--- config.mk ---
export PLATFORM = asap7
export DESIGN_NAME = mem_write_buffer
export DESIGN_NICKNAME = d
export VERILOG_FILES = /design/src/rtl/mem_write_buffer.sv
export SDC_FILE = /design/constraint.sdc
export NUM_CORES = 1
export LEC_CHECK = 0
export ABC_AREA = 0
export BUFFER_PORTS_ARGS = -buffer_cell BUFx2_ASAP7_75t_R
export CORE_MARGIN = 0.75
export CORE_UTILIZATION = 55
export CORNER = WC
export DETAILED_ROUTE_END_ITERATION = 10
export PLACE_DENSITY = 0.75
export SETUP_SLACK_MARGIN = 15.0
export SYNTH_ARGS = -nofsm -noshare
export SYNTH_HDL_FRONTEND = slang
export SYNTH_SLANG_ARGS = --single-unit
--- constraint.sdc ---
# times in ps, capacitances in fF
create_clock -name clk -period 550 [get_ports clk]
set_input_delay 0 -clock clk [delete_from_list [all_inputs] [get_ports clk]]
set_output_delay 0 -clock clk [all_outputs]
set_load 10 [all_outputs]
--- src/rtl/mem_write_buffer.sv ---
// mem_write_buffer
//   Store buffer between a CPU data port and a single-ported data memory.
//   Stores are queued in a DEPTH-entry FIFO. They retire to memory in
//   arrival order whenever the memory port is not being used by a load.
//
//   Parameter
//     DEPTH          number of buffered store entries (power of two, 2..16)
//
//   Ports
//     clk            rising-edge clock
//     rst_n          asynchronous active-low reset; discards all buffered stores
//     cpu_memread    CPU load request
//     cpu_memwrite   CPU store request
//     cpu_address    CPU word address (shared by load and store)
//     cpu_writedata  CPU store data
//     cpu_readdata   load result (combinational; 0 when no load is serviced)
//     stall          CPU must hold its request and retry next cycle
//     mem_memread    memory read strobe
//     mem_memwrite   memory write strobe (head entry being retired)
//     mem_address    memory address (0 when the port is idle)
//     mem_writedata  memory write data (0 when not retiring)
//     mem_readdata   memory read data
//     empty          no entries held
//
//   Build option
//     WBUF_FORWARD_EN  defined: loads are forwarded from the newest matching
//                      buffered store, or read from memory, without stalling;
//                      draining pauses while a load is requested.
//                      undefined: a load stalls until the buffer has drained.
module mem_write_buffer #(
    parameter int unsigned DEPTH = 4
) (
    input  logic        clk,
    input  logic        rst_n,
    input  logic        cpu_memread,
    input  logic        cpu_memwrite,
    input  logic [31:0] cpu_address,
    input  logic [31:0] cpu_writedata,
    output logic [31:0] cpu_readdata,
    output logic        stall,
    output logic        mem_memread,
    output logic        mem_memwrite,
    output logic [31:0] mem_address,
    output logic [31:0] mem_writedata,
    input  logic [31:0] mem_readdata,
    output logic        empty
);

    localparam int unsigned PTR_W = (DEPTH > 1) ? $clog2(DEPTH) : 1;
    localparam int unsigned CNT_W = $clog2(DEPTH + 1);

    logic [31:0]      addr_q [DEPTH];
    logic [31:0]      data_q [DEPTH];
    logic [PTR_W-1:0] head_q;
    logic [PTR_W-1:0] tail_q;
    logic [CNT_W-1:0] count_q;

    logic full;
    logic pop;
    logic push;
    logic read_claim;
    logic read_stall;
    logic write_stall;

    assign full  = (count_q == CNT_W'(DEPTH));
    assign empty = (count_q == '0);

    // Control. The pop decision is made from the raw load request rather than
    // from the claimed read so that stall, pop and claim have no combinational
    // loop: with the buffer full and a load+store pending, the store stalls and
    // the port stays idle until the load request goes away.
    always_comb begin
        pop         = 1'b0;
        read_stall  = 1'b0;
        write_stall = 1'b0;
        stall       = 1'b0;
        read_claim  = 1'b0;
        push        = 1'b0;
        if (rst_n) begin
`ifdef WBUF_FORWARD_EN
            pop        = !empty && !cpu_memread;
            read_stall = 1'b0;
`else
            pop        = !empty;
            read_stall = cpu_memread && !empty;
`endif
            write_stall = cpu_memwrite && full && !pop;
            stall       = read_stall || write_stall;
            read_claim  = cpu_memread && !stall;
            push        = cpu_memwrite && !stall;
        end
    end

    // Memory port: a claimed read wins, otherwise the head entry retires.
    always_comb begin
        mem_memread   = read_claim;
        mem_memwrite  = pop;
        mem_address   = '0;
        mem_writedata = '0;
        if (read_claim) begin
            mem_address = cpu_address;
        end else if (pop) begin
            mem_address   = addr_q[head_q];
            mem_writedata = data_q[head_q];
        end
    end

`ifdef WBUF_FORWARD_EN
    logic        fwd_hit;
    logic [31:0] fwd_data;

    // Walk from oldest to newest so the last match is the newest entry.
    // Only registered contents are searched: a store in the same cycle is
    // not visible to the load.
    always_comb begin
        fwd_hit  = 1'b0;
        fwd_data = '0;
        for (int unsigned i = 0; i < DEPTH; i++) begin
            if (CNT_W'(i) < count_q &&
                addr_q[head_q + PTR_W'(i)] == cpu_address) begin
                fwd_hit  = 1'b1;
                fwd_data = data_q[head_q + PTR_W'(i)];
            end
        end
    end

    always_comb begin
        cpu_readdata = '0;
        if (read_claim) begin
            cpu_readdata = fwd_hit ? fwd_data : mem_readdata;
        end
    end
`else
    always_comb begin
        cpu_readdata = '0;
        if (read_claim) begin
            cpu_readdata = mem_readdata;
        end
    end
`endif

    // Pointers and occupancy.
    always_ff @(posedge clk or negedge rst_n) begin
        if (!rst_n) begin
            head_q  <= '0;
            tail_q  <= '0;
            count_q <= '0;
        end else begin
            if (push) begin
                tail_q <= tail_q + PTR_W'(1);
            end
            if (pop) begin
                head_q <= head_q + PTR_W'(1);
            end
            case ({push, pop})
                2'b10:   count_q <= count_q + CNT_W'(1);
                2'b01:   count_q <= count_q - CNT_W'(1);
                default: count_q <= count_q;
            endcase
        end
    end

    // Entry storage needs no reset: validity is carried by count_q.
    always_ff @(posedge clk) begin
        if (push) begin
            addr_q[tail_q] <= cpu_address;
            data_q[tail_q] <= cpu_writedata;
        end
    end

endmodule
==> qor.yml, run 1 <==
ys_seq_area_share_pct: 41.3
synthTopCellsByArea: "DFFHQNx1 (40%), AO21x1 (10%), OA211x2 (6.3%), NOR2x1 (6.0%), BUFx2 (4.5%)"
drv_slew: 0
fin_cells: 2085
grt_pass1_wl_um: 6540
die_area_um2: 398
syn2layout_area_growth_pct: 23.1
start_util_pct: 55.3
routed-wl-m4_um: 481
wl_m3_um: 2060
peakVddDrop_v: 0.00515
place_area_um2: 195
cts_root_buf: "BUFx4"
drt-total-wl_um: 4240
wl_per_cell_um: 2.03
n_antenna_cell: 0
grt_overflow: 0
drive_above_1_share_pct: 46.5
whs_endpoint: "data_q[0][8]"
nets: 2026
cp.arrival_ps: 544
yosysUniqueCellTypes: 30
gp_congestion: 0.532
end_kind: "output pin"
drt_first_iter_violations: 278
maxCapViolations: 0
r2r_end: "addr_q[3][26]"
regArea_um2: 77.3
worstSkewPairLatency_ps: 134
dp_hpwl_um: 2260
post-synth-top-area-cell: "DFFHQNx1"
reg2reg_slack_ps: 60
cts_inserted_buffers: 34
grt_max_degree: 114
hp-class: "in -> reg"
worstMarginPinSlew_ps: 274
status: "complete, no violations"
drc: 0
die_w_um: 19.9
dpl.cell_count: 1692
num_vias: 14800
grt_pass1_vias: 13800
viasPerCell: 7.11
ys_warn_count: 1
final_area_um2: 230
multi_input_area_um2: 89.7
num_rows: 68
hold_violations: 0
startpoint: "head_q[1]"
power_leakage_uw: 2.78
worstSetupPathType: "reg -> out"
finalCritPeriodShare_pct: 98.9
cts.sinks: 263
ys_ff_latch: 263
finalSetupViolations: 0
clkTransAtPathRegs_ps: 22
die_y_um: 19.9
dr.pass1.iters: 4
ant_nets: 0
hold_start: "cpu_writedata[8]"
slew_headroom_pct: 14.5
pin_count: 200
whs_path_depth: 6
powerDensity_mw_per_mm2: 12400
path_max_fanout: 113
ctsHtreeMaxLevel: 2
fillers: 1700
reg2reg_depth: 7
required_ps: 550
syn_area_um2: 187
io_buffers: 199
syn_area_per_cell_um2: 0.126
utilization_pct: 68.1
clock_skew_ps: 9.31
crit-reg2reg-launch: "count_q[1]"
start_kind: "flop"
core_area_um2: 338
cts_tree: "done"
rsz0062_at_grt: "yes"
period_minus_slack_ps: 544
syn_inst: 1483
fmax_ghz: 1.84
grt.total_usage_pct: 12.5
m2_length_um: 1570
yosysTopAreaCellShare_pct: 39.9
ctsLongestPathBuffers: 3
whs_ps: 9.64
==> stage by stage <==
stage | setup TNS [ps] | setup WS (ps) | total power, uW
after CTS | 0 | 15.1 | 2810
after global placement | 0 | 77.1 | 2350
after global routing | -0.663 | -0.562 | 2950
after detailed placement | 0 | 68.9 | 2360
final | 0 | 6.13 | 2860
after floorplan | 0 | 117 | 2230
==> report_power, final <==
| part | internal, uW | leakage [uW] | switching, uW |
|---|---|---|---|
| combinational | 713 | 1.85 | 734 |
| sequential | 880 | 0.795 | 164 |
| clock | 207 | 0.144 | 156 |
| total | 1800 | 2.78 | 1050 |
==> registers in the layout, summed over array words and instances (netlist names) <==
| signal | flops |
|---|---|
| head_q | 2 |
| tail_q | 2 |
| addr_q | 128 |
| data_q | 128 |
| count_q | 3 |
==> layout make-up <==
type	count	share of cell area [%]
Tie cell	7	0.133
Clock inverter	1	0.0317
Timing Repair Buffer	559	19.4
Inverter	138	2.69
Sequential cell	263	33.6
Timing Repair inverter	1	0.0317
Clock buffer	58	3.48
Multi-Input combinational cell	922	39.0
Tap cell	136	1.72
==> worst max-delay path by stage <==
| stage | slack (ps) | to |
|---|---|---|
| floorplan | 117 | addr_q[1][15] |
| global placement | 77 | mem_address[10] |
| detailed placement | 69 | mem_address[2] |
| CTS | 15 | mem_address[8] |
| global route | -0.6 | mem_writedata[14] |
| finish | 6 | mem_writedata[0] |
==> synthesized netlist by cell type <==
cell type / number
BUFx2: 116
AND2x4: 1
DFFASRHQNx1: 7
AND4x1: 1
NOR2x1: 129
INVx4: 1
NAND2x1: 96
OA211x2: 101
AOI21x1: 64
AO21x1: 216
OA21x2: 35
BUFx6f: 6
AO21x2: 74
NAND3x2: 1
BUFx4f: 6
AND2x2: 34
AND5x1: 1
XNOR2x1: 1
AND3x1: 67
INVx2: 1
NAND2x2: 1
XNOR2x2: 4
BUFx3: 24
TIEHIx1: 1
BUFx12f: 7
DFFHQNx1: 256
OR2x2: 32
OAI21x1: 32
INVx1: 136
AO32x1: 32
==> layout by cell type (no fill, tap or decap), types with 32 or more instances in the layout <==
master      n
BUFx2     514
DFFHQNx1  256
AO21x1    216
INVx1     134
NOR2x1    129
OA211x2   101
NAND2x1    96
AO21x2     74
AND3x1     67
AOI21x1    64
OA21x2     35
AND2x2     33
OR2x2      32
OAI21x1    32
AO32x1     32
BUFx8      32
==> worst max-delay path, cell delays in order, from the launching register on <==
cell and delay (ps):
DFFASRHQNx1 118, BUFx16f 71, OA211x2 94, OA21x2 41, BUFx2 55
==> layer usage <==
metal / part of all wire [%] / track usage [%]
M7: 0 / 0
M6: 0 / 0
M5: 2.9 / 2.47
M4: 11 / 2.61
M3: 49 / 26.6
M2: 37 / 28.9
==> cells by family after synthesis <==
family	after synthesis	share of synthesized area (%)
compound gates	554	30.3
xor+xnor	5	0.436
buf+inv	297	10.7
flops	263	41.3
other cells	1	0.0234
simple gates	363	17.2
==> repair_timing <==
item / 4_1_cts / 5_1_grt
setup endpoints to repair: 66 / 82
resized for setup: 27 / 79
setup buffers: 3 / 0
hold endpoints to repair: 268 / 0
hold buffers: 329 / 0
gates cloned: 1 / 1
No activity file was read; power rests on OpenSTA's default activity.
==> run 2: changes to the inputs <==
- BUFFER_PORTS_ARGS: -buffer_cell BUFx2_ASAP7_75t_R -> -buffer_cell BUFx4_ASAP7_75t_R
==> qor.yml, run 2 (synthesis results as in run 1) <==
worstSetupPathType: "reg -> out"  # unchanged
cts_root_buf: "BUFx4"  # unchanged
clock_skew_ps: 15.9  # was 9.31 ps
fillers: 1711  # was 1700
grt.total_usage_pct: 13.4  # was 12.5%
fin_cells: 2100  # was 2085
gp_congestion: 0.523  # was 0.532
cts_tree: "done"  # unchanged
place_ws_ps: 64.5  # was 68.9 ps
core_area_um2: 338  # unchanged
power_frac_comb_pct: 52.8  # was 50.7%
hold_violations: 0  # unchanged
finalSetupViolations: 0  # unchanged
final_area_um2: 239  # was 230 um^2
drc: 0  # unchanged
grt_max_degree: 65  # was 114
final_cell_mix: "BUFx2 (359), DFFHQNx1 (256), AO21x1 (216)"  # was BUFx2 (514), DFFHQNx1 (256), AO21x1 (216)
ant_nets: 0  # unchanged
startpoint: "head_q[0]"  # was head_q[1]
num_rows: 68  # unchanged
fmax_ghz: 1.84  # about the same
dr.pass1.iters: 4  # unchanged
die_w_um: 19.9  # unchanged
end_kind: "output pin"  # unchanged
place_area_um2: 201  # was 195 um^2
die_y_um: 19.9  # unchanged
path_max_fanout: 9  # was 113
syn2layout_area_growth_pct: 28.0  # was 23.1%
rsz0062_at_grt: "yes"  # unchanged
utilization_pct: 70.8  # was 68.1%
cts_inserted_buffers: 31  # was 34
dp_hpwl_um: 2260  # about the same
hold_start: "cpu_address[21]"  # was cpu_writedata[8]
final_common_cell: "BUFx2"  # unchanged
start_kind: "flop"  # unchanged
viasPerCell: 7.18  # was 7.11
ctsLongestPathBuffers: 3  # unchanged
grt_pass1_wl_um: 6950  # was 6540 um
n_antenna_cell: 0  # unchanged
period_minus_slack_ps: 543  # was 544 ps
p_sw_uw: 1080  # was 1050 uW
powerDensity_mw_per_mm2: 12200  # was 12400 mW/mm^2
grt_overflow: 0  # unchanged
required_ps: 550  # about the same
worstSkewPairLatency_ps: 153  # was 134 ps
drt_first_iter_violations: 258  # was 278
wl_per_cell_um: 2.14  # was 2.03 um
fin_ws_ps: 6.76  # was 6.13 ps
status: "complete, no violations"  # unchanged
die_area_um2: 398  # unchanged
ctsHtreeMaxLevel: 1  # was 2
cp.arrival_ps: 543  # was 544 ps
pin_count: 200  # unchanged
power_leakage_uw: 3.07  # was 2.78 uW
num_vias: 15100  # was 14800
hp-class: "in -> reg"  # unchanged
peakVddDrop_v: 0.00472  # was 0.00515 V
p_int_uw: 1850  # was 1800 uW
crit-reg2reg-launch: "count_q[1]"  # unchanged
clkTransAtPathRegs_ps: 25  # was 22 ps
drv_slew: 0  # unchanged
power_frac_seq_pct: 35.7  # was 36.6%
finalCritPeriodShare_pct: 98.8  # was 98.9%
start_util_pct: 55.3  # unchanged
drive_above_1_share_pct: 47.5  # was 46.5%
io_buffers: 199  # unchanged
dpl.cell_count: 1692  # unchanged
worstMarginPinSlew_ps: 222  # was 274 ps
drt-total-wl_um: 4490  # was 4240 um
maxCapViolations: 0  # unchanged
nets: 2045  # was 2026
p_sw_share_pct: 36.9  # about the same
whs_ps: 3.90  # was 9.64 ps
pwr-share-clk_pct: 11.5  # was 12.7%
slew_headroom_pct: 30.6  # was 14.5%
top_regs: "addr_q (128), data_q (128), count_q (3)"  # unchanged
cts.sinks: 263  # unchanged
grt_pass1_vias: 14000  # was 13800
-- run 2: changes by cell type in the layout (fill, tap and decap cells not counted), moves of 2 or more --
cell | before | now
BUFx2 | 514 | 359
BUFx4 | 5 | 153
BUFx6f | 23 | 48
BUFx3 | 21 | 6
BUFx4f | 6 | 18
NAND2x1 | 96 | 85
NAND2x2 | 1 | 12
BUFx8 | 32 | 28
BUFx12f | 4 | 6
BUFx16f | 2 | 4
INVx3 | 4 | 2
-- run 2: path summary, 6_finish.rpt --
check                                       end  slack [ps]  cells past startpoint
worst max-delay path            mem_address[29]           7                      7
worst min-delay path              addr_q[0][21]           4                      6
worst min register to register     data_q[2][1]          97                      2
worst max register to register    addr_q[3][27]          41                      7
min in group asynchronous            count_q[0]          11                      7
max in group asynchronous            count_q[1]         372                      8
-- run 2: layer usage --
metal | GRT usage [%] | routed length (um) | up-vias
M7 | 0 | 0 | -
M2 | 31.8 | 1630 | 7981
M1 | - | - | 5874
M4 | 2.38 | 550 | 154
M6 | 0 | 0 | 0
M5 | 2.43 | 120 | 0
M3 | 28.4 | 2190 | 1075
-- run 2: worst max-delay path, stage by stage, from the launching register on --
cell and delay, ps:
DFFASRHQNx1 93, BUFx10 55, BUFx10 44, NAND2x1 14, OA211x2 53, AO21x1 37, AO32x1 55, BUFx6f 40
-- run 2: power groups by stage --
stage               Sequential [uW]  Clock, uW  Combinational [uW]
finish                         1050        336                1550
global route                   1060        351                1610
CTS                            1040        337                1520
detailed placement             1060          0                1330
global placement               1060          0                1320
floorplan                      1040          0                1190
-- run 2: timing repair --
action                                  in CTS  in global routing
cloned                                       9                  1
setup buffers                                4                  1
endpoints found under the setup margin      99                 98
pin swaps                                    7                 11
resized for setup                          135                 34
hold buffers                               333                  8
endpoints found under the hold margin      269                 10
-- run 2: final cells by class --
type	instances	area [um^2]	area share, %
Inverter	138	6.34	2.65
Timing Repair inverter	1	0.0875	0.0365
Sequential cell	263	77.3	32.3
Tap cell	136	3.97	1.66
Timing Repair Buffer	581	53.9	22.5
Clock buffer	51	7.10	2.96
Clock inverter	1	0.0729	0.0304
Tie cell	7	0.306	0.128
Multi-Input combinational cell	922	90.4	37.7
-- run 2: per-stage QoR --
step | power [uW] | TNS, ps
5_1_grt | 3020 | -154
3_5_place_dp | 2390 | 0
3_3_place_gp | 2380 | 0
6_report | 2930 | 0
2_1_floorplan | 2230 | 0
4_1_cts | 2900 | 0
==> run 3: changes to the inputs <==
- ABC_AREA: 0 -> 1
- CORE_UTILIZATION: 55 -> 40
- PLACE_DENSITY: 0.75 -> 0.57
==> qor.yml, run 3 <==
maxCapViolations: 0  # unchanged
final_common_cell: "OAI21x1"  # was BUFx2
syn_area_per_cell_um2: 0.131  # was 0.126 um^2
ctsLongestPathBuffers: 3  # unchanged
reg2reg_slack_ps: 22  # was 41 ps
netlist_top_cells_count: "OAI21x1 (292), INVx1 (266), DFFHQNx1 (256), NAND3x1 (256), AO21x1 (192)"  # was DFFHQNx1 (256), AO21x1 (216), INVx1 (136)
cp.arrival_ps: 627  # was 543 ps
grt_max_degree: 73  # was 65
grt.total_usage_pct: 9.67  # was 13.4%
fin_cells: 2541  # was 2100
viasPerCell: 6.95  # was 7.18
p_sw_share_pct: 47.3  # was 36.9%
power_frac_seq_pct: 29.0  # was 35.7%
gp_congestion: 0.532  # was 0.523
period_minus_slack_ps: 528  # was 543 ps
drc: 0  # unchanged
start_kind: "flop"  # unchanged
multi_input_area_um2: 147  # was 90.4 um^2
drt-total-wl_um: 5820  # was 4490 um
top_regs: "addr_q (128), data_q (128), count_q (3)"  # unchanged
die_w_um: 27.0  # was 19.9 um
ant_nets: 0  # unchanged
cts_root_buf: "BUFx8"  # was BUFx4
syn2layout_area_growth_pct: 15.0  # was 28.0%
ctsHtreeMaxLevel: 1  # unchanged
drt_first_iter_violations: 259  # was 258
post-synth-top-area-cell: "DFFHQNx1"  # unchanged
place_ws_ps: 30.7  # was 64.5 ps
cts_tree: "done"  # unchanged
die_y_um: 27.0  # was 19.9 um
grt_pass1_wl_um: 9060  # was 6950 um
p_int_uw: 1750  # was 1850 uW
n_antenna_cell: 0  # unchanged
drv_slew: 0  # unchanged
fmax_ghz: 1.90  # was 1.84 GHz
dp_hpwl_um: 3440  # was 2260 um
pwr-share-clk_pct: 11.0  # was 11.5%
die_area_um2: 727  # was 398 um^2
io_buffers: 199  # unchanged
syn_inst: 1974  # was 1483
status: "complete, no violations"  # unchanged
final_cell_mix: "OAI21x1 (292), BUFx2 (269), INVx1 (263)"  # was BUFx2 (359), DFFHQNx1 (256), AO21x1 (216)
ys.flop_type: "DFFHQNx1"  # unchanged
path_cells: "BUFx2, NAND3x2, AOI21x1, BUFx6f, BUFx6f, NAND3x1, BUFx2, NAND2x1"  # was BUFx10, BUFx10, NAND2x1, OA211x2, AO21x1, AO32x1, BUFx6f
powerDensity_mw_per_mm2: 11200  # was 12200 mW/mm^2
clkTransAtPathRegs_ps: 23  # was 25 ps
wl_per_cell_um: 2.29  # was 2.14 um
worstSkewPairLatency_ps: 125  # was 153 ps
ys_ff_latch: 263  # unchanged
num_rows: 94  # was 68
ys_warn_count: 1  # unchanged
p_sw_uw: 1580  # was 1080 uW
path_max_fanout: 41  # was 9
fin_ws_ps: 22.4  # was 6.76 ps
grt_pass1_vias: 17100  # was 14000
pin_count: 200  # unchanged
slew_headroom_pct: 17.3  # was 30.6%
cts_inserted_buffers: 18  # was 31
worstSetupPathType: "reg -> reg"  # was reg -> out
async_flop_share_pct: 2.66  # unchanged
drive_above_1_share_pct: 35.2  # was 47.5%
fin_tns_setup_ps: 0  # unchanged
synthTopCellsByArea: "DFFHQNx1 (29%), NAND3x1 (16%), OAI21x1 (13%), NAND2x2 (10%), AO21x1 (6.5%)"  # was DFFHQNx1 (40%), AO21x1 (10%), OA211x2 (6.3%), NOR2x1 (6.0%), BUFx2 (4.5%)
utilization_pct: 46.2  # was 70.8%
syn_area_um2: 260  # was 187 um^2
ys_seq_area_share_pct: 29.8  # was 41.3%
required_ps: 650  # was 550 ps
synth.most_common_cell: "OAI21x1"  # was DFFHQNx1
peakVddDrop_v: 0.00469  # was 0.00472 V
regArea_um2: 77.3  # unchanged
start_util_pct: 40.2  # was 55.3%
core_area_um2: 646  # was 338 um^2
clock_skew_ps: 11.6  # was 15.9 ps
worstMarginPinSlew_ps: 265  # was 222 ps
end_kind: "flop"  # was output pin
nets: 2393  # was 2045
hp-class: "in -> reg"  # unchanged
finalCritPeriodShare_pct: 95.9  # was 98.8%
finalSetupViolations: 0  # unchanged
hold_violations: 0  # unchanged
yosysUniqueCellTypes: 23  # was 30
fillers: 3356  # was 1711
whs_ps: 4.76  # was 3.90 ps
yosysTopAreaCellShare_pct: 28.8  # was 39.9%
grt_overflow: 0  # unchanged
critPathSlowestCell: "DFFASRHQNx1"  # unchanged
cts.sinks: 263  # unchanged
cpPeakStageDelay_ps: 89  # was 93 ps
num_vias: 17700  # was 15100
power_frac_comb_pct: 60.0  # was 52.8%
power_leakage_uw: 3.30  # was 3.07 uW
rsz0062_at_grt: "yes"  # unchanged
dpl.cell_count: 2252  # was 1692
dr.pass1.iters: 3  # was 4
[run 3: cell count changes in the layout (fill, tap and decap cells not counted), sizes merged, moves of 5 or more]
| cell | before | now |
|---|---|---|
| AND3 | 67 | 0 |
| NAND3 | 1 | 257 |
| BUF | 632 | 548 |
| OA211 | 101 | 0 |
| AO32 | 32 | 0 |
| OR2 | 32 | 0 |
| INV | 140 | 273 |
| XNOR2 | 5 | 0 |
| OAI21 | 32 | 292 |
| NAND2 | 97 | 325 |
| AO21 | 290 | 192 |
| XOR2 | 0 | 5 |
| NOR2 | 129 | 10 |
[run 3: worst max-delay path, delay by kind of cell (launching register included)]
family | cells | cell delay (ps)
AO/OA/AOI/OAI | 1 | 81
buffers and inverters | 4 | 229
AND/OR/NAND/NOR | 3 | 62
flip-flops | 1 | 89
[run 3: worst paths after layout]
path | endpoint | cells after the start | startpoint
hold reg to reg | addr_q[3][3] | 3 | addr_q[3][3]
hold / removal | addr_q[0][0] | 5 | cpu_address[0]
max in group asynchronous | head_q[1] | 6 | rst_n
setup / recovery | data_q[0][27] | 8 | count_q[0]
min in group asynchronous | tail_q[1] | 6 | rst_n
setup reg to reg | data_q[0][27] | 8 | count_q[0]
[run 3: kinds of logic after synthesis]
logic type,Yosys count,share of synthesized area [%]
flip-flops,263,29.8
XOR/XNOR,5,0.309
AND/OR/NAND/NOR,625,32.4
AO/OA/AOI/OAI,582,23.8
buffers and inverters,498,13.7
other,1,0.0169
[run 3: metal layers]
| metal | routed length, um | vias to the layer above | share of wire [%] | GRT usage [%] |
|---|---|---|---|---|
| M7 | 0 | - | 0 | 0 |
| M2 | 2370 | 9948 | 41 | 22.6 |
| M3 | 3000 | 659 | 52 | 20.9 |
| M4 | 313 | 161 | 5.4 | 1.47 |
| M1 | - | 6902 | - | - |
| M6 | 0 | 0 | 0 | 0 |
| M5 | 138 | 0 | 2.4 | 1.47 |
[run 3: layout make-up]
class / instances / share of cell area [%]
timing repair buffer: 521 / 16.0
sequential: 263 / 25.9
tie: 7 / 0.103
multi-input combinational: 1212 / 49.1
clock inverter: 5 / 0.225
tap: 236 / 2.31
inverter: 270 / 4.18
clock buffer: 27 / 2.21
[run 3: power groups by stage]
stage / sequential [uW] / combinational (uW) / clock [uW]
floorplan: 974 / 1690 / 0
global placement: 982 / 1940 / 0
detailed placement: 985 / 1950 / 0
CTS: 967 / 2000 / 373
global route: 978 / 2100 / 388
finish: 966 / 2000 / 368
[run 3: per-stage QoR]
stage | power (uW) | area, um^2
2_1_floorplan | 2660 | 260
3_3_place_gp | 2920 | 271
3_5_place_dp | 2940 | 271
4_1_cts | 3340 | 297
5_1_grt | 3470 | 299
6_report | 3330 | 299
[run 3: timing repair]
item | CTS | global route
gates resized for setup | 19 | 57
hold endpoints to repair | 266 | 1
setup buffers | 2 | 0
hold buffers | 253 | 1
gates cloned | 0 | 1
setup endpoints to repair | 87 | 99
